==> src/rtl/rom_fifo_loader.sv <==
// rom_fifo_loader: clears the downstream FIFO, then streams ROM words into it
// lane by lane, honouring full backpressure and waiting for write acks.
module rom_fifo_loader #(
    parameter int ROM_DATA_W  = 16,
    parameter int FIFO_DATA_W = 8,
    parameter int ADDR_W      = 8,
    parameter int ROM_LATENCY = 1,
    parameter int CLR_CYCLES  = 2,
    parameter bit MSB_FIRST   = 1'b1
) (
    input  logic                   clk,
    input  logic                   reset,
    input  logic                   start,
    input  logic [ADDR_W-1:0]      base_addr,
    input  logic [ADDR_W-1:0]      n_words,
    output logic                   busy,
    output logic                   done,
    output logic                   error,
    output logic [FIFO_DATA_W-1:0] fifo_data_out,
    output logic                   fifo_wr_en,
    output logic                   fifo_ext_reset,
    input  logic                   fifo_full,
    input  logic                   fifo_write_ack,
    input  logic                   fifo_overflow,
    output logic [ADDR_W-1:0]      rom_addr,
    input  logic [ROM_DATA_W-1:0]  rom_data
);

    localparam int LANES = ROM_DATA_W / FIFO_DATA_W;
    localparam logic [2:0] LANE_LAST = 3'(LANES - 1);
    localparam logic [2:0] WAIT_LAST = 3'(ROM_LATENCY);
    localparam logic [3:0] CLR_LAST  = 4'(CLR_CYCLES - 1);
    localparam logic [ADDR_W-1:0] ONE = ADDR_W'(1);

    typedef enum logic [2:0] {
        S_IDLE,
        S_CLEAR,
        S_FETCH,
        S_WAIT_ROM,
        S_WRITE,
        S_DRAIN,
        S_DONE
    } state_t;

    state_t                r_state;
    state_t                w_next;
    logic [ADDR_W-1:0]     r_addr;
    logic [ADDR_W-1:0]     r_words;
    logic [ADDR_W-1:0]     r_rom_addr;
    logic [ROM_DATA_W-1:0] r_shift;
    logic [2:0]            r_lane;
    logic [2:0]            r_wait;
    logic [3:0]            r_clr;
    logic [2:0]            r_pending;
    logic                  r_error;

    always_ff @(posedge clk or posedge reset) begin
        if (reset) begin
            r_state <= S_IDLE;
        end else begin
            r_state <= w_next;
        end
    end

    always_comb begin
        w_next         = r_state;
        busy           = 1'b1;
        done           = 1'b0;
        fifo_ext_reset = 1'b0;
        fifo_wr_en     = 1'b0;
        unique case (r_state)
            S_IDLE: begin
                busy = 1'b0;
                if (start) begin
                    w_next = S_CLEAR;
                end
            end
            S_CLEAR: begin
                fifo_ext_reset = 1'b1;
                if (r_clr == CLR_LAST) begin
                    w_next = (r_words == '0) ? S_DONE : S_FETCH;
                end
            end
            S_FETCH: begin
                w_next = S_WAIT_ROM;
            end
            S_WAIT_ROM: begin
                if (r_wait == WAIT_LAST) begin
                    w_next = S_WRITE;
                end
            end
            S_WRITE: begin
                // Gate on full so a write is never issued into a full FIFO
                fifo_wr_en = ~fifo_full;
                if (~fifo_full && (r_lane == LANE_LAST)) begin
                    w_next = (r_words == ONE) ? S_DRAIN : S_FETCH;
                end
            end
            S_DRAIN: begin
                if (r_pending == '0) begin
                    w_next = S_DONE;
                end
            end
            S_DONE: begin
                done   = 1'b1;
                w_next = S_IDLE;
            end
            default: begin
                w_next = S_IDLE;
            end
        endcase
        if (fifo_overflow && (r_state != S_IDLE) && (r_state != S_DONE)) begin
            w_next = S_DONE;
        end
    end

    always_ff @(posedge clk or posedge reset) begin
        if (reset) begin
            r_addr     <= '0;
            r_words    <= '0;
            r_rom_addr <= '0;
            r_shift    <= '0;
            r_lane     <= '0;
            r_wait     <= '0;
            r_clr      <= '0;
        end else begin
            case (r_state)
                S_IDLE: begin
                    if (start) begin
                        r_addr  <= base_addr;
                        r_words <= n_words;
                        r_clr   <= '0;
                    end
                end
                S_CLEAR: begin
                    r_clr <= r_clr + 4'd1;
                end
                S_FETCH: begin
                    r_rom_addr <= r_addr;
                    r_wait     <= '0;
                end
                S_WAIT_ROM: begin
                    r_wait <= r_wait + 3'd1;
                    if (r_wait == WAIT_LAST) begin
                        r_shift <= rom_data;
                        r_lane  <= '0;
                    end
                end
                S_WRITE: begin
                    if (fifo_wr_en) begin
                        r_lane  <= r_lane + 3'd1;
                        r_shift <= MSB_FIRST ? (r_shift << FIFO_DATA_W)
                                             : (r_shift >> FIFO_DATA_W);
                        if (r_lane == LANE_LAST) begin
                            r_words <= r_words - ONE;
                            r_addr  <= r_addr + ONE;
                        end
                    end
                end
                default: begin
                end
            endcase
        end
    end

    // Outstanding writes; acks seen while idle are ignored
    always_ff @(posedge clk or posedge reset) begin
        if (reset) begin
            r_pending <= '0;
            r_error   <= 1'b0;
        end else if (r_state == S_IDLE) begin
            r_pending <= '0;
            if (start) begin
                r_error <= 1'b0;
            end
        end else begin
            if (fifo_overflow) begin
                r_error <= 1'b1;
            end
            unique case ({fifo_wr_en, fifo_write_ack})
                2'b10: r_pending <= r_pending + 3'd1;
                2'b01: begin
                    if (r_pending != '0) begin
                        r_pending <= r_pending - 3'd1;
                    end
                end
                default: begin
                end
            endcase
        end
    end

    assign error         = r_error;
    assign rom_addr      = r_rom_addr;
    assign fifo_data_out = MSB_FIRST ? r_shift[ROM_DATA_W-1 -: FIFO_DATA_W]
                                     : r_shift[FIFO_DATA_W-1:0];

endmodule

==> config.mk <==
export PLATFORM = ihp-sg13g2
export DESIGN_NAME = rom_fifo_loader
export DESIGN_NICKNAME = d
export VERILOG_FILES = /design/src/rtl/rom_fifo_loader.sv
export SDC_FILE = /design/constraint.sdc
export NUM_CORES = 1
export LEC_CHECK = 0
export BUFFER_PORTS_ARGS = -buffer_cell sg13g2_buf_2
export CORE_MARGIN = 17
export CORE_UTILIZATION = 35
export CTS_BUF_LIST = sg13g2_buf_4 sg13g2_buf_8 sg13g2_buf_16
export DETAILED_ROUTE_END_ITERATION = 16
export HOLD_SLACK_MARGIN = 0.03
export PLACE_DENSITY = 0.59
export SYNTH_ARGS = -nofsm -noshare
export SYNTH_HDL_FRONTEND = slang
export SYNTH_SLANG_ARGS = --single-unit
==> constraint.sdc <==
create_clock -name clk -period 2.4 [get_ports clk]
set_clock_uncertainty 0.2 [all_clocks]
set_input_delay 0.48 -clock clk [delete_from_list [all_inputs] [get_ports clk]]
set_output_delay 0.48 -clock clk [all_outputs]
set_load 0.1 [all_outputs]
# After elaboration in Yosys (flattened, before gate mapping)

Cells that the tools add are included.

Flip-flop bits (word level): 57
Latch bits: 0
Memory bits (writable): 0
Bits in read-only memories: 0
Input port bits: 38
Output and inout bits: 21
Word-level logic and storage cells: 97
Memories: 0

Add/sub/neg operators: 7
$mul: 0
Div/mod/pow operators: 0
Order comparisons: 0
Eq/ne operators: 23
Shifts and indexed selects: 0
Muxes and demuxes: 36
Bitwise operators: 1
Reduce and logical (&&, ||, !) cells: 20

Operator list:

| cell                  | count |
|---|---|
| $mux W8               | 6 |
| $mux W3               | 12 |
| $mux W16              | 2 |
| $pmux W16 S2          | 1 |
| $pmux W8 S2           | 2 |
| $ne A3 B3 Y1 const B  | 7 |
| $pmux W3 S2           | 3 |
| $pmux W3 S6           | 1 |
| $reduce_bool A2 Y1    | 5 |
| $add A3 B1 Y3 const B | 3 |
| $eq A3 B1 Y1 const B  | 3 |
| $eq A3 B3 Y1 const B  | 3 |
| $reduce_bool A3 Y1    | 3 |
| $add A8 B1 Y8 const B | 1 |
| $eq A8 B1 Y1 const B  | 1 |
| $logic_not A8 Y1      | 1 |
| $ne A2 B2 Y1 const B  | 4 |
| $pmux W4 S2           | 1 |
| $sub A8 B1 Y8 const B | 1 |
| $mux W1               | 7 |
| $eq A3 B2 Y1 const B  | 2 |
| $logic_not A3 Y1      | 2 |
| $reduce_and A2 Y1     | 3 |
| $reduce_and A5 Y1     | 1 |
| other kinds (10)      | 12 |

# Longest topological paths before layout

Gate-level depths: netlist of the first run.

Depth in word-level cells: 5
Mapped depth: 10
Mapped depth without buffers: 6

# Worst setup path before layout of the first run

OpenSTA, ideal clock, no wires.

Path kind: register to output
Start: reg r_state[1]
End: out fifo_ext_reset
Arrival: 0.993 ns
Required time: 1.720 ns
Slack: 0.727 ns
Cell stages (with the launch flop): 4
Path buffers: 2
Cell sequence: dfrbpq_1 > buf_8 > buf_2 > nor2_1

Cells in the longest elaborated chain, start to end: 2

RTL lines:

| element                | line | RTL |
|---|---|---|
| from (decl)            | 45   | `state_t r_state;` |
| from (signal assigned) | 61   | `r_state <= w_next;` |
| $eq A3 B1 Y1           | 71   | `unique case (r_state)` |
| $mux W1                | 71   |  |
| to (decl)              | 21   | `output logic fifo_ext_reset,` |

Every way passes these cells.

# Worst setup path in the final report of the first run

Start: reg r_state[2]
End: out fifo_wr_en

Cells in the longest elaborated chain, start to end: 2

RTL lines:

| element      | line | RTL |
|---|---|---|
| $eq A3 B3 Y1 | 71   |  |
| $mux W1      | 71   |  |
| to (decl)    | 20   | `output logic fifo_wr_en,` |

Every way passes these cells.

==> results of run 1 <==
==> sequential cells by signal, summed over array words and instances (netlist names) <==
name       cells
r_shift       16
r_addr         8
r_words        8
rom_addr       8
r_clr          4
r_lane         3
r_pending      3
r_state        3
r_wait         3
error          1
==> area by class of cell <==
| cell class | count | area share (%) |
|---|---|---|
| sequential | 57 | 39.07 |
| multi-input combinational | 231 | 34.50 |
| timing repair buffer | 101 | 13.15 |
| clock buffer | 17 | 10.36 |
| inverter | 29 | 2.386 |
| clock inverter | 7 | 0.5331 |
==> worst max-delay path, stage by stage, from the launching register on <==
cell             delay [ns]
sg13g2_dfrbpq_1        0.24
sg13g2_buf_1           0.15
sg13g2_nand2b_2        0.09
sg13g2_or3_1           0.27
sg13g2_inv_8           0.05
sg13g2_buf_2           0.21
==> layer usage <==
layer,global-route usage [%],share of wire [%],up-vias
Metal4,0,1.6,0
Metal1,-,-,1451
Metal5,0,0,-
Metal3,10.10,46,50
Metal2,15.53,53,1272
==> kinds of logic (layout without fill, tap and decap cells) <==
kind of cell	count (synthesis)	in the layout
AND/OR/NAND/NOR	103	103
AO/OA/AOI/OAI	100	100
flip-flops	57	57
buffers and inverters	57	154
multiplexers	27	27
XOR/XNOR	1	1
==> cell usage in the layout (no fill, tap or decap) <==
master	Yosys	routed
sg13g2_inv_8	1	1
sg13g2_buf_16	1	16
sg13g2_nand3_1	8	8
sg13g2_nor2b_1	5	5
sg13g2_a22oi_1	22	22
sg13g2_a21oi_2	1	1
sg13g2_and2_1	3	3
sg13g2_o21ai_1	42	42
sg13g2_or4_1	1	1
sg13g2_buf_1	14	31
sg13g2_or3_1	3	3
sg13g2_xnor2_1	1	1
sg13g2_nor4_1	7	7
sg13g2_or2_1	2	2
sg13g2_a221oi_1	5	5
sg13g2_nand2b_2	2	2
sg13g2_and4_1	1	1
sg13g2_nand3b_1	1	1
sg13g2_a21oi_1	21	21
sg13g2_inv_1	28	35
sg13g2_nor2_1	17	17
sg13g2_nor3_2	1	1
sg13g2_nor3_1	6	6
sg13g2_nor2b_2	1	1
sg13g2_nand4_1	5	5
sg13g2_and3_1	3	3
sg13g2_nand2b_1	16	16
sg13g2_buf_2	8	59
sg13g2_dfrbpq_1	57	57
sg13g2_nand2_1	20	20
sg13g2_buf_4	2	1
sg13g2_dlygate4sd3_1	0	11
sg13g2_nor2_2	1	1
sg13g2_a21o_1	9	9
sg13g2_mux2_1	27	27
==> where the power goes <==
| part | internal (mW) | total, mW | switching [mW] |
|---|---|---|---|
| clock network | 1.02 | 1.40 | 0.371 |
| registers | 1.82 | 2.01 | 0.190 |
| logic | 0.571 | 1.70 | 1.13 |
==> through the flow <==
stage | hold slack (ns) | instances | util, %
after floorplan | 0.06988 | 345 | -
after global placement | 0.07137 | 407 | 38.86
after detailed placement | 0.07915 | 407 | 38.86
after CTS | 0.03758 | 442 | 44.87
after global routing | 0.03086 | 442 | 44.87
final | 0.05069 | 442 | 44.87
==> final timing paths <==
kind                                        start  slack (ns)                 endpoint  cells past startpoint
setup / recovery           r_state[2]$_DFFE_PP0P_        0.25               fifo_wr_en                      5
hold / removal                      fifo_overflow        0.05        error$_DFFE_PP0P_                      3
setup reg to reg           r_state[2]$_DFFE_PP0P_        0.70  r_shift[10]$_DFFE_PP0P_                      8
hold reg to reg                 error$_DFFE_PP0P_        0.08        error$_DFFE_PP0P_                      2
max in group asynchronous                   reset        1.34   r_words[5]$_DFFE_PP0P_                      4
min in group asynchronous                   reset        0.16  r_shift[13]$_DFFE_PP0P_                      2
==> repair_timing <==
action / in CTS / in global routing
hold buffers: 11 / 0
endpoints found under the hold margin: 11 / 0
setup buffers: 0 / 0
gates resized for setup: 0 / 0
==> impl_results.html, run 1 <==
<table>
<tr><th>Metric</th><th>Value</th></tr>
<tr><th colspan="2">Yosys</th></tr>
<tr><td>Combined area of all synthesized cells</td><td>0.005748 mm^2</td></tr>
<tr><td>Leading post-synthesis cells by instance count</td><td>sg13g2_dfrbpq_1 (57), sg13g2_o21ai_1 (42), sg13g2_inv_1 (28), sg13g2_mux2_1 (27), sg13g2_a22oi_1 (22)</td></tr>
<tr><td>Simple logic cell fraction of the synthesized area</td><td>16.51%</td></tr>
<tr><td>Post-synth top area cell</td><td>sg13g2_dfrbpq_1</td></tr>
<tr><td>Compound-Gate Fraction of Synth Area</td><td>17.60%</td></tr>
<tr><td>Top cells by area, synth</td><td>sg13g2_dfrbpq_1 (49%), sg13g2_mux2_1 (8.5%), sg13g2_o21ai_1 (6.6%), sg13g2_a22oi_1 (4.2%), sg13g2_a21oi_1 (3.3%)</td></tr>
<tr><td>Number of distinct standard cells referenced by the synthesized netlist</td><td>35</td></tr>
<tr><td>Post-synthesis sequential element count</td><td>57</td></tr>
<tr><td>Syn. warnings</td><td>1</td></tr>
<tr><td>Sequential element share of the synthesized area</td><td>between 40% and 50%</td></tr>
<tr><td>Synth Instances</td><td>around 350</td></tr>
<tr><td>Top_reg_cell synth</td><td>sg13g2_dfrbpq_1</td></tr>
<tr><td>Syn nets</td><td>383</td></tr>
<tr><td>Largest family of logic cells by synthesized area</td><td>compound AO/OA/AOI/OAI gates</td></tr>
<tr><td>Share of the synthesized area in the top cell type</td><td>48.59%</td></tr>
<tr><td>Share of cell area taken by muxes after synthesis</td><td>8.524%</td></tr>
<tr><td>Most frequently used cell type in the post-synthesis netlist</td><td>sg13g2_dfrbpq_1</td></tr>
<tr><td>Synth Area per Inst</td><td>16.66 um^2</td></tr>
<tr><td>Post-synthesis share of cell area spent on xor and xnor gates</td><td>0.2526%</td></tr>
<tr><th colspan="2">STA</th></tr>
<tr><td>Worst Tran Pin Value</td><td>around 0.36 ns</td></tr>
<tr><td>Post-layout worst setup margin</td><td>0.2471 ns</td></tr>
<tr><td>Period utilisation layout</td><td>89.71%</td></tr>
<tr><td>Minimum clock period after layout</td><td>about 2.2 ns</td></tr>
<tr><td>Final hold violation count</td><td>0</td></tr>
<tr><td>Unrepaired setup endpoints after global routing</td><td>no</td></tr>
<tr><td>Setup TNS</td><td>0 ns</td></tr>
<tr><td>Setup-violating endpoint count in the final report</td><td>0</td></tr>
<tr><td>Maximum achievable frequency</td><td>464.5 MHz</td></tr>
<tr><td>Pins over their fanout limit</td><td>1</td></tr>
<tr><td>Remaining max-slew budget at the tightest pin</td><td>85.73%</td></tr>
<tr><td>Total count of max-transition violations in the final report</td><td>0</td></tr>
<tr><th colspan="2">Floorplan</th></tr>
<tr><td>Well-tap cell count</td><td>0</td></tr>
<tr><td>Die ar.</td><td>approximately 0.026 mm^2</td></tr>
<tr><td>Die W</td><td>162.2 um</td></tr>
<tr><td># rows</td><td>33</td></tr>
<tr><td>Die boundary height</td><td>~160 um</td></tr>
<tr><td>Total I/O pin count</td><td>59</td></tr>
<tr><td>Initial cell density of the core</td><td>36.09%</td></tr>
<tr><td>Core area</td><td>0.01593 mm^2</td></tr>
<tr><th colspan="2">Finish</th></tr>
<tr><td>Number of nets in the layout</td><td>around 480</td></tr>
<tr><td>FILL cells</td><td>957</td></tr>
<tr><td>Summed area of non-filler cells in the final layout</td><td>0.007147 mm^2</td></tr>
<tr><td>Share of layout cells above drive strength 1</td><td>a little under a fifth</td></tr>
<tr><td>Area used by multi-input combinational logic</td><td>0.002466 mm^2</td></tr>
<tr><td>Sequential standard cell area</td><td>0.002792 mm^2</td></tr>
<tr><td>Layout overhead on the synthesized area</td><td>24.34%</td></tr>
<tr><td>Antenna diodes</td><td>0</td></tr>
<tr><th colspan="2">Outcome</th></tr>
<tr><td>Run status</td><td>complete, but fails checks</td></tr>
<tr><td>Violations in the final reports</td><td>max-fanout violations</td></tr>
<tr><th colspan="2">Critical path</th></tr>
<tr><td>Data arrival at the endpoint of the critical path</td><td>1.47 ns</td></tr>
<tr><td>Type of the setup path with the least slack</td><td>flop to primary output</td></tr>
<tr><td>CP Launch Type</td><td>flop</td></tr>
<tr><td>Top fanout value on the critical path</td><td>7</td></tr>
<tr><td>Type of element capturing the critical path</td><td>primary output</td></tr>
<tr><td>Crit path required time</td><td>1.72 ns</td></tr>
<tr><th colspan="2">Drt</th></tr>
<tr><td>Metal4 WL</td><td>187 um</td></tr>
<tr><td>Drc violations</td><td>0</td></tr>
<tr><td>Total Routed Length</td><td>approximately 11000 um</td></tr>
<tr><td>Detailed-routing iteration count for the pre-antenna-repair pass</td><td>4</td></tr>
<tr><td>Total routed wire length on the Metal2 layer</td><td>6030 um</td></tr>
<tr><td>Via count of the routed design</td><td>2773</td></tr>
<tr><td>Avg Vias per Cell</td><td>6.274</td></tr>
<tr><td>Average wire per cell in the routed design</td><td>approximately 26 um</td></tr>
<tr><td>ANT nets after route</td><td>0</td></tr>
<tr><td>Initial DRC Count</td><td>between 150 and 200</td></tr>
<tr><td>Total Metal3 wirelength after detailed routing</td><td>5247 um</td></tr>
<tr><th colspan="2">CTS</th></tr>
<tr><td>Sink count of the clock tree</td><td>57</td></tr>
<tr><td>Total CTS buffers</td><td>17</td></tr>
<tr><td>Clock tree from TritonCTS</td><td>done</td></tr>
<tr><td>Clock root cell</td><td>sg13g2_buf_4</td></tr>
<tr><td>Maximum root-to-sink buffer count</td><td>2</td></tr>
<tr><td>Clock Latency Late Sink</td><td>0.45 ns</td></tr>
<tr><td>Clk slew on worst S/H paths</td><td>0.03 ns</td></tr>
<tr><td>H-Tree Level Count</td><td>4</td></tr>
<tr><th colspan="2">Global routing</th></tr>
<tr><td>Wire length of the first global-routing pass</td><td>18530 um</td></tr>
<tr><td>Number of antenna violations at the first check in global routing</td><td>0</td></tr>
<tr><td>Vias in the first global route</td><td>between 2000 and 3000</td></tr>
<tr><td>Gr ovfl total</td><td>0</td></tr>
<tr><td>Maximum number of pins on one net before global-route repair</td><td>17</td></tr>
<tr><td>Global Route Usage Sum</td><td>under 10%</td></tr>
<tr><th colspan="2">Pwr</th></tr>
<tr><td>Worst voltage drop across the vdd grid</td><td>0.004783 V</td></tr>
<tr><td>Power Total</td><td>5.099 mW</td></tr>
<tr><td>Leakage power summed over all cells</td><td>598.7 nW</td></tr>
<tr><td>Cell Pwr Density</td><td>713.5 mW/mm^2</td></tr>
<tr><th colspan="2">Placement</th></tr>
<tr><td>Placed inst area</td><td>0.006189 mm^2</td></tr>
<tr><td>DP Worst Slack</td><td>between 0.5 and 0.6 ns</td></tr>
<tr><td>HPWL after DPL</td><td>8517 um</td></tr>
<tr><td>Input/output buffers</td><td>58</td></tr>
<tr><td>Final Wtd Congestion</td><td>just under 0.5</td></tr>
<tr><th colspan="2">Hold path</th></tr>
<tr><td>Hold Path Class</td><td>primary input to flop</td></tr>
<tr><th colspan="2">Job</th></tr>
<tr><td># Max-Cap Violations</td><td>0</td></tr>
</table>
No activity file was read; power rests on OpenSTA's default activity.
==> run 2, diff against run 1 <==
--- a/config.mk
+++ b/config.mk
@@ -11,7 +11,7 @@
 export CTS_BUF_LIST = sg13g2_buf_4 sg13g2_buf_8 sg13g2_buf_16
 export DETAILED_ROUTE_END_ITERATION = 16
 export HOLD_SLACK_MARGIN = 0.03
-export PLACE_DENSITY = 0.59
+export PLACE_DENSITY = 0.61
 export SYNTH_ARGS = -nofsm -noshare
 export SYNTH_HDL_FRONTEND = slang
 export SYNTH_SLANG_ARGS = --single-unit
==> constraint.sdc (replaced) <==
create_clock -name clk -period 1.8 [get_ports clk]
set_clock_uncertainty 0.2 [all_clocks]
set_input_delay 0.36 -clock clk [delete_from_list [all_inputs] [get_ports clk]]
set_output_delay 0.36 -clock clk [all_outputs]
set_load 0.1 [all_outputs]
==> run 2 against run 1 <==
Net effect:
- the run still ends with max-fanout violations unresolved
- core utilization increased by 3.8 points
- highest routed layer unchanged
- first-iteration DRC count is 21% lower
- global-route usage up 0.36 points
- routed wire length up 5.8%
- register-to-register slack got worse by 0.58 ns
- clock power up 34%
- clock-buffer cell count unchanged
- combinational power grew 42%
==> impl_results.html, run 2 (synthesis gave the netlist of run 1 again) <==
<table>
<tr><th>Metric</th><th>Value</th></tr>
<tr><th colspan="2">Finish</th></tr>
<tr><td>Number of nets in the layout</td><td>510</td></tr>
<tr><td>Layout overhead on the synthesized area</td><td>34.91%</td></tr>
<tr><td>Max FFs per register</td><td>16</td></tr>
<tr><td>Antenna diodes</td><td>0</td></tr>
<tr><td>Commonest non-fill, non-tap cell in the layout</td><td>sg13g2_buf_2</td></tr>
<tr><td>Register ranked first by flip-flop count</td><td>r_shift</td></tr>
<tr><td>Fin util</td><td>roughly 50%</td></tr>
<tr><td>Share of layout cells above drive strength 1</td><td>between 10% and 20%</td></tr>
<tr><td>Most frequent cells in the layout</td><td>sg13g2_buf_2 (58), sg13g2_dfrbpq_1 (56), sg13g2_o21ai_1 (42), sg13g2_dlygate4sd3_1 (37), sg13g2_buf_1 (36)</td></tr>
<tr><th colspan="2">Drt</th></tr>
<tr><td>Avg Vias per Cell</td><td>~6</td></tr>
<tr><td>ANT nets after route</td><td>0</td></tr>
<tr><td>Total Routed Length</td><td>12130 um</td></tr>
<tr><td>Detailed-routing iteration count for the pre-antenna-repair pass</td><td>4</td></tr>
<tr><td>Total routed wire length on the Metal2 layer</td><td>around 6600 um</td></tr>
<tr><td>Metal4 WL</td><td>269 um</td></tr>
<tr><td>Average wire per cell in the routed design</td><td>25.43 um</td></tr>
<tr><td>Drc violations</td><td>0</td></tr>
<tr><td>Total Metal3 wirelength after detailed routing</td><td>roughly 5200 um</td></tr>
<tr><td>Via count of the routed design</td><td>~2900</td></tr>
<tr><td>Initial DRC Count</td><td>131</td></tr>
<tr><td>DR top layer</td><td>Metal4</td></tr>
<tr><th colspan="2">STA</th></tr>
<tr><td>Pins over their fanout limit</td><td>1</td></tr>
<tr><td>Period utilisation layout</td><td>96.78%</td></tr>
<tr><td>Setup-violating endpoint count in the final report</td><td>0</td></tr>
<tr><td>Setup TNS</td><td>0 ns</td></tr>
<tr><td>Total count of max-transition violations in the final report</td><td>0</td></tr>
<tr><td>Minimum clock period after layout</td><td>1.742 ns</td></tr>
<tr><td>Final hold violation count</td><td>0</td></tr>
<tr><td>Remaining max-slew budget at the tightest pin</td><td>86.01%</td></tr>
<tr><td>Worst Tran Pin Value</td><td>around 0.35 ns</td></tr>
<tr><td>Hold WS</td><td>between 0.07 and 0.08 ns</td></tr>
<tr><td>Unrepaired setup endpoints after global routing</td><td>yes</td></tr>
<tr><td>Maximum achievable frequency</td><td>around 570 MHz</td></tr>
<tr><th colspan="2">Job</th></tr>
<tr><td># Max-Cap Violations</td><td>0</td></tr>
<tr><th colspan="2">Global routing</th></tr>
<tr><td>Number of antenna violations at the first check in global routing</td><td>0</td></tr>
<tr><td>Maximum number of pins on one net before global-route repair</td><td>17</td></tr>
<tr><td>Global Route Usage Sum</td><td>6.623%</td></tr>
<tr><td>Gr ovfl total</td><td>0</td></tr>
<tr><td>Vias in the first global route</td><td>between 2000 and 3000</td></tr>
<tr><td>Wire length of the first global-routing pass</td><td>19560 um</td></tr>
<tr><th colspan="2">Hold path</th></tr>
<tr><td>Hold Path Class</td><td>primary input to flop</td></tr>
<tr><td>Beginning of the worst hold path</td><td>start</td></tr>
<tr><th colspan="2">CTS</th></tr>
<tr><td>Maximum root-to-sink buffer count</td><td>2</td></tr>
<tr><td>Clock Latency Late Sink</td><td>0.46 ns</td></tr>
<tr><td>Clock root cell</td><td>sg13g2_buf_4</td></tr>
<tr><td>Clk slew on worst S/H paths</td><td>0.03 ns</td></tr>
<tr><td>H-Tree Level Count</td><td>4</td></tr>
<tr><td>Sink count of the clock tree</td><td>between 50 and 60</td></tr>
<tr><td>Total CTS buffers</td><td>17</td></tr>
<tr><td>Clock tree from TritonCTS</td><td>done</td></tr>
<tr><th colspan="2">Critical path</th></tr>
<tr><td>Critical Path Source</td><td>fifo_full</td></tr>
<tr><td>Crit path required time</td><td>1.24 ns</td></tr>
<tr><td>CP Launch Type</td><td>primary input</td></tr>
<tr><td>Top fanout value on the critical path</td><td>5</td></tr>
<tr><td>Type of element capturing the critical path</td><td>primary output</td></tr>
<tr><td>Worst reg2reg path startpoint</td><td>r_state[0]$_DFFE_PP0P_</td></tr>
<tr><td>Data arrival at the endpoint of the critical path</td><td>1.18 ns</td></tr>
<tr><td>Type of the setup path with the least slack</td><td>primary input to primary output</td></tr>
<tr><th colspan="2">Floorplan</th></tr>
<tr><td>Initial cell density of the core</td><td>36.09%</td></tr>
<tr><td># rows</td><td>33</td></tr>
<tr><td>Die W</td><td>162.2 um</td></tr>
<tr><td>Core area</td><td>between 0.015 and 0.02 mm^2</td></tr>
<tr><td>Total I/O pin count</td><td>59</td></tr>
<tr><td>Die ar.</td><td>0.02629 mm^2</td></tr>
<tr><td>Well-tap cell count</td><td>0</td></tr>
<tr><td>Die boundary height</td><td>162.2 um</td></tr>
<tr><th colspan="2">Pwr</th></tr>
<tr><td>Leakage power summed over all cells</td><td>576.8 nW</td></tr>
<tr><td>Worst voltage drop across the vdd grid</td><td>just over 0.008 V</td></tr>
<tr><td>Cell Pwr Density</td><td>901.6 mW/mm^2</td></tr>
<tr><th colspan="2">Placement</th></tr>
<tr><td>HPWL after DPL</td><td>8663 um</td></tr>
<tr><td>Input/output buffers</td><td>58</td></tr>
<tr><td>Final Wtd Congestion</td><td>0.4693</td></tr>
<tr><th colspan="2">Outcome</th></tr>
<tr><td>Violations in the final reports</td><td>max-fanout violations</td></tr>
<tr><td>Run status</td><td>complete, but fails checks</td></tr>
</table>
run 2: final timing paths:
check / end / slack (ns) / cells after the start
max: fifo_wr_en / 0.06 / 5
min: r_clr[0]$_DFFE_PP0P_ / 0.07 / 3
max reg2reg: r_pending[0]$_DFFE_PP0P_ / 0.12 / 6
min reg2reg: error$_DFFE_PP0P_ / 0.08 / 2
max in group asynchronous: r_clr[1]$_DFFE_PP0P_ / 0.57 / 5
min in group asynchronous: rom_addr[6]$_DFFE_PP0P_ / 0.37 / 3
run 2: cell type report:
type                    count  area [um^2]
repair buffers            136         1535
clock buffers              17        740.3
clock inverters             7        38.10
fillers                   904         8172
inverters                  29        172.4
multi-input cells         231         2475
flip-flops and latches     57         2794
run 2: worst max-delay path: stages:
cell                  delay [ns]
sg13g2_dlygate4sd3_1        0.37
sg13g2_buf_2                0.09
sg13g2_or3_2                0.22
sg13g2_inv_8                0.05
sg13g2_buf_16               0.08
run 2: metrics by stage:
step	area (um^2)	total power [mW]	setup slack, ns	cells
final	7755	6.992	0.05788	477
after global routing	7755	7.336	-0.005778	477
after CTS	7717	6.974	-0.006576	475
after detailed placement	6303	5.021	0.2467	411
after global placement	6303	4.985	0.2519	411
after floorplan	5748	4.544	0.03293	345
run 2: power breakdown:
group	internal [mW]	total, mW	switching, mW
clock	1.37	1.87	0.502
combinational	0.885	2.42	1.54
sequential	2.43	2.70	0.271
total	4.68	6.99	2.31
run 2: timing repair:
item	CTS	global route
setup endpoints to repair	2	5
gates resized for setup	2	5
setup buffers	3	2
endpoints found under the hold margin	37	0
hold buffers	37	0
pin swaps	1	2
run 2: layer usage:
layer,track usage (%),vias up
Metal2,17.15,1304
Metal3,10.01,39
Metal4,0.1741,0
Metal5,0,-
Metal1,-,1512
==> run 3, diff against run 2 <==
--- a/config.mk
+++ b/config.mk
@@ -6,12 +6,16 @@
 export NUM_CORES = 1
 export LEC_CHECK = 0
 export BUFFER_PORTS_ARGS = -buffer_cell sg13g2_buf_2
+export CELL_PAD_IN_SITES_DETAIL_PLACEMENT = 1
+export CELL_PAD_IN_SITES_GLOBAL_PLACEMENT = 1
 export CORE_MARGIN = 17
 export CORE_UTILIZATION = 35
 export CTS_BUF_LIST = sg13g2_buf_4 sg13g2_buf_8 sg13g2_buf_16
+export CTS_CLUSTER_SIZE = 8
 export DETAILED_ROUTE_END_ITERATION = 16
+export GPL_TIMING_DRIVEN = 0
 export HOLD_SLACK_MARGIN = 0.03
-export PLACE_DENSITY = 0.61
+export PLACE_DENSITY = 0.73
 export SYNTH_ARGS = -nofsm -noshare
 export SYNTH_HDL_FRONTEND = slang
 export SYNTH_SLANG_ARGS = --single-unit
==> run 3 against run 2 <==
Net effect:
- the run still ends with max-fanout violations unresolved
- worst setup slack worse by 0.0067 ns
- register-to-register slack got worse by 0.05 ns
- critical path depth is 2 higher
- first-iteration DRC count is 19% lower
- routed wire length grew 17%
- cell count grew 6.9%
- final area grew 6.2%
- non-clock buffer count increased by 33
- global-route usage is 1.0 points higher
- die area is the same
- power increased by 5.6%
- critical path type is now flop to primary output
- largest cell class unchanged
- largest power group is now combinational cells
==> impl_results.html, run 3 (synthesis gave the netlist of run 1 again) <==
<table>
<tr><th>Metric</th><th>Value</th></tr>
<tr><th colspan="2">CTS</th></tr>
<tr><td>Maximum root-to-sink buffer count</td><td>2</td></tr>
<tr><td>Sink count of the clock tree</td><td>between 50 and 60</td></tr>
<tr><td>Clock Latency Late Sink</td><td>0.45 ns</td></tr>
<tr><td>Clock root cell</td><td>sg13g2_buf_4</td></tr>
<tr><td>H-Tree Level Count</td><td>4</td></tr>
<tr><td>Total CTS buffers</td><td>17</td></tr>
<tr><td>Clock tree from TritonCTS</td><td>done</td></tr>
<tr><td>Clk slew on worst S/H paths</td><td>0.03 ns</td></tr>
<tr><th colspan="2">Critical path</th></tr>
<tr><td>Top fanout value on the critical path</td><td>8</td></tr>
<tr><td>R2R depth</td><td>18</td></tr>
<tr><td>Critical Path Source</td><td>r_state[1]$_DFFE_PP0P_</td></tr>
<tr><td>Critical Path End</td><td>fifo_ext_reset</td></tr>
<tr><td>CP Launch Type</td><td>flop</td></tr>
<tr><td>Worst reg2reg path startpoint</td><td>r_state[1]$_DFFE_PP0P_</td></tr>
<tr><td>Worst reg2reg setup slack</td><td>approximately 0.07 ns</td></tr>
<tr><td>Type of the setup path with the least slack</td><td>flop to primary output</td></tr>
<tr><td>Crit path required time</td><td>1.24 ns</td></tr>
<tr><td>Type of element capturing the critical path</td><td>primary output</td></tr>
<tr><td>Worst flop-to-flop path endpoint</td><td>r_clr[0]$_DFFE_PP0P_</td></tr>
<tr><td>Data arrival at the endpoint of the critical path</td><td>1.19 ns</td></tr>
<tr><th colspan="2">Pwr</th></tr>
<tr><td>Sw Ratio</td><td>around a third</td></tr>
<tr><td>Worst voltage drop across the vdd grid</td><td>0.01428 V</td></tr>
<tr><td>Cell Pwr Density</td><td>896.1 mW/mm^2</td></tr>
<tr><td>Pint</td><td>between 4 and 5 mW</td></tr>
<tr><td>Power Total</td><td>7.383 mW</td></tr>
<tr><td>Switch Pwr</td><td>2.438 mW</td></tr>
<tr><td>Part of the power in combinational logic</td><td>38.6%</td></tr>
<tr><td>Leakage power summed over all cells</td><td>505.8 nW</td></tr>
<tr><td>Relative contribution of sequential cells to total power</td><td>36.2%</td></tr>
<tr><td>Clock power frac</td><td>25.2%</td></tr>
<tr><th colspan="2">STA</th></tr>
<tr><td>Total count of max-transition violations in the final report</td><td>0</td></tr>
<tr><td>Maximum achievable frequency</td><td>571.8 MHz</td></tr>
<tr><td>Remaining max-slew budget at the tightest pin</td><td>85.15%</td></tr>
<tr><td>Pins over their fanout limit</td><td>1</td></tr>
<tr><td>Period utilisation layout</td><td>97.16%</td></tr>
<tr><td>Setup TNS</td><td>0 ns</td></tr>
<tr><td>Setup-violating endpoint count in the final report</td><td>0</td></tr>
<tr><td>Minimum clock period after layout</td><td>1.749 ns</td></tr>
<tr><td>Worst Tran Pin Value</td><td>0.3723 ns</td></tr>
<tr><td>Final hold violation count</td><td>0</td></tr>
<tr><td>Unrepaired setup endpoints after global routing</td><td>yes</td></tr>
<tr><th colspan="2">Job</th></tr>
<tr><td># Max-Cap Violations</td><td>0</td></tr>
<tr><th colspan="2">Floorplan</th></tr>
<tr><td>Well-tap cell count</td><td>0</td></tr>
<tr><td># rows</td><td>33</td></tr>
<tr><td>Initial cell density of the core</td><td>36.09%</td></tr>
<tr><td>Die W</td><td>162.2 um</td></tr>
<tr><td>Die boundary height</td><td>162.2 um</td></tr>
<tr><td>Die ar.</td><td>about 0.026 mm^2</td></tr>
<tr><td>Total I/O pin count</td><td>between 50 and 60</td></tr>
<tr><td>Core area</td><td>0.01593 mm^2</td></tr>
<tr><th colspan="2">Placement</th></tr>
<tr><td>HPWL after DPL</td><td>9839 um</td></tr>
<tr><td>Final Wtd Congestion</td><td>0.4749</td></tr>
<tr><td>Input/output buffers</td><td>58</td></tr>
<tr><th colspan="2">Drt</th></tr>
<tr><td>Initial DRC Count</td><td>106</td></tr>
<tr><td>ANT nets after route</td><td>0</td></tr>
<tr><td>Total routed wire length on the Metal2 layer</td><td>~8000 um</td></tr>
<tr><td>Drc violations</td><td>0</td></tr>
<tr><td>Total Routed Length</td><td>14240 um</td></tr>
<tr><td>Average wire per cell in the routed design</td><td>27.91 um</td></tr>
<tr><td>Total Metal3 wirelength after detailed routing</td><td>6018 um</td></tr>
<tr><td>Via count of the routed design</td><td>between 3000 and 4000</td></tr>
<tr><td>Metal4 WL</td><td>between 150 and 200 um</td></tr>
<tr><td>Avg Vias per Cell</td><td>6.049</td></tr>
<tr><td>Detailed-routing iteration count for the pre-antenna-repair pass</td><td>4</td></tr>
<tr><th colspan="2">Finish</th></tr>
<tr><td>Max FFs per register</td><td>16</td></tr>
<tr><td>Commonest non-fill, non-tap cell in the layout</td><td>sg13g2_buf_2</td></tr>
<tr><td>Antenna diodes</td><td>0</td></tr>
<tr><td>Layout overhead on the synthesized area</td><td>43.34%</td></tr>
<tr><td>Register ranked first by flip-flop count</td><td>r_shift</td></tr>
<tr><td>Share of layout cells above drive strength 1</td><td>21.76%</td></tr>
<tr><td>Most frequent cells in the layout</td><td>sg13g2_buf_2 (66), sg13g2_dfrbpq_1 (56), sg13g2_buf_1 (54), sg13g2_o21ai_1 (42), sg13g2_dlygate4sd3_1 (35)</td></tr>
<tr><td>Number of nets in the layout</td><td>543</td></tr>
<tr><th colspan="2">Global routing</th></tr>
<tr><td>Gr ovfl total</td><td>0</td></tr>
<tr><td>Number of antenna violations at the first check in global routing</td><td>0</td></tr>
<tr><td>Global Route Usage Sum</td><td>7.668%</td></tr>
<tr><td>Vias in the first global route</td><td>about 3300</td></tr>
<tr><td>Wire length of the first global-routing pass</td><td>22630 um</td></tr>
<tr><td>Maximum number of pins on one net before global-route repair</td><td>17</td></tr>
<tr><th colspan="2">Outcome</th></tr>
<tr><td>Run status</td><td>complete, but fails checks</td></tr>
<tr><td>Violations in the final reports</td><td>max-fanout violations</td></tr>
<tr><th colspan="2">Hold path</th></tr>
<tr><td>Hold depth</td><td>3</td></tr>
<tr><td>Hold Path Class</td><td>primary input to flop</td></tr>
</table>
-- run 3: cell count changes in the layout (fill, tap and decap cells not counted), moves of 2 or more --
cell | previous run | this run
sg13g2_buf_1 | 36 | 54
sg13g2_buf_2 | 58 | 66
sg13g2_buf_8 | 1 | 6
sg13g2_buf_16 | 18 | 22
sg13g2_nor2_1 | 17 | 14
sg13g2_nor2_2 | 1 | 4
sg13g2_dlygate4sd3_1 | 37 | 35
-- run 3: metrics by stage --
stage / instances / utilization [%] / hold slack [ns] / instance area, um^2 / worst slack [ns]
global placement: 403 / 39.39 / 0.07312 / 6274 / -0.4744
floorplan: 345 / - / 0.06988 / 5748 / 0.03293
global route: 510 / 51.73 / 0.06548 / 8239 / -0.04009
CTS: 505 / 50.51 / 0.05180 / 8045 / 0.01745
finish: 510 / 51.73 / 0.06533 / 8239 / 0.05114
detailed placement: 431 / 40.67 / 0.07572 / 6477 / -0.2973
-- run 3: how the worst min path moves through the flow --
stage / startpoint / end
finish: start / r_clr[0]$_DFFE_PP0P_
detailed placement: rom_addr[6]$_DFFE_PP0P_ / rom_addr[6]$_DFFE_PP0P_
global route: start / r_clr[0]$_DFFE_PP0P_
floorplan: r_addr[2]$_DFFE_PP0P_ / r_addr[2]$_DFFE_PP0P_
global placement: rom_addr[6]$_DFFE_PP0P_ / rom_addr[6]$_DFFE_PP0P_
CTS: start / r_clr[0]$_DFFE_PP0P_
-- run 3: area by class of cell --
type                       count  area (um^2)
timing repair buffer         141         1640
buffer                        28        364.7
sequential                    57         2794
clock inverter                 7        38.10
multi-input combinational    231         2489
inverter                      29        172.4
clock buffer                  17        740.3
fill                        1050         7688
-- run 3: layer usage --
layer   track usage, %  vias up  part of all wire (%)
Metal1               -     1585                     -
Metal2           20.04     1463                    57
Metal3           11.51       37                    42
Metal4          0.1219        0                   1.2
Metal5               0        -                     0
-- run 3: power groups by stage --
stage	Combinational, mW	Sequential, mW	Clock, mW
2_1_floorplan	1.63	2.91	0
3_3_place_gp	2.37	2.67	0
3_5_place_dp	2.49	2.68	0
4_1_cts	2.67	2.67	1.88
5_1_grt	3.09	2.73	1.95
6_report	2.85	2.67	1.86
-- run 3: what timing repair did --
item                                    4_1_cts  5_1_grt
setup buffers                                15        6
endpoints found under the setup margin       21       25
pin swaps                                     3        2
hold endpoints to repair                     36        0
hold buffers                                 35        0
gates resized for setup                      19       17
-- run 3: critical path: stages (launching register included) --
cell and delay, ns:
sg13g2_dfrbpq_2 0.18, sg13g2_buf_8 0.08, sg13g2_buf_16 0.08, sg13g2_buf_16 0.07
sg13g2_buf_16 0.07, sg13g2_nor2_2 0.06, sg13g2_buf_2 0.10, sg13g2_buf_16 0.09
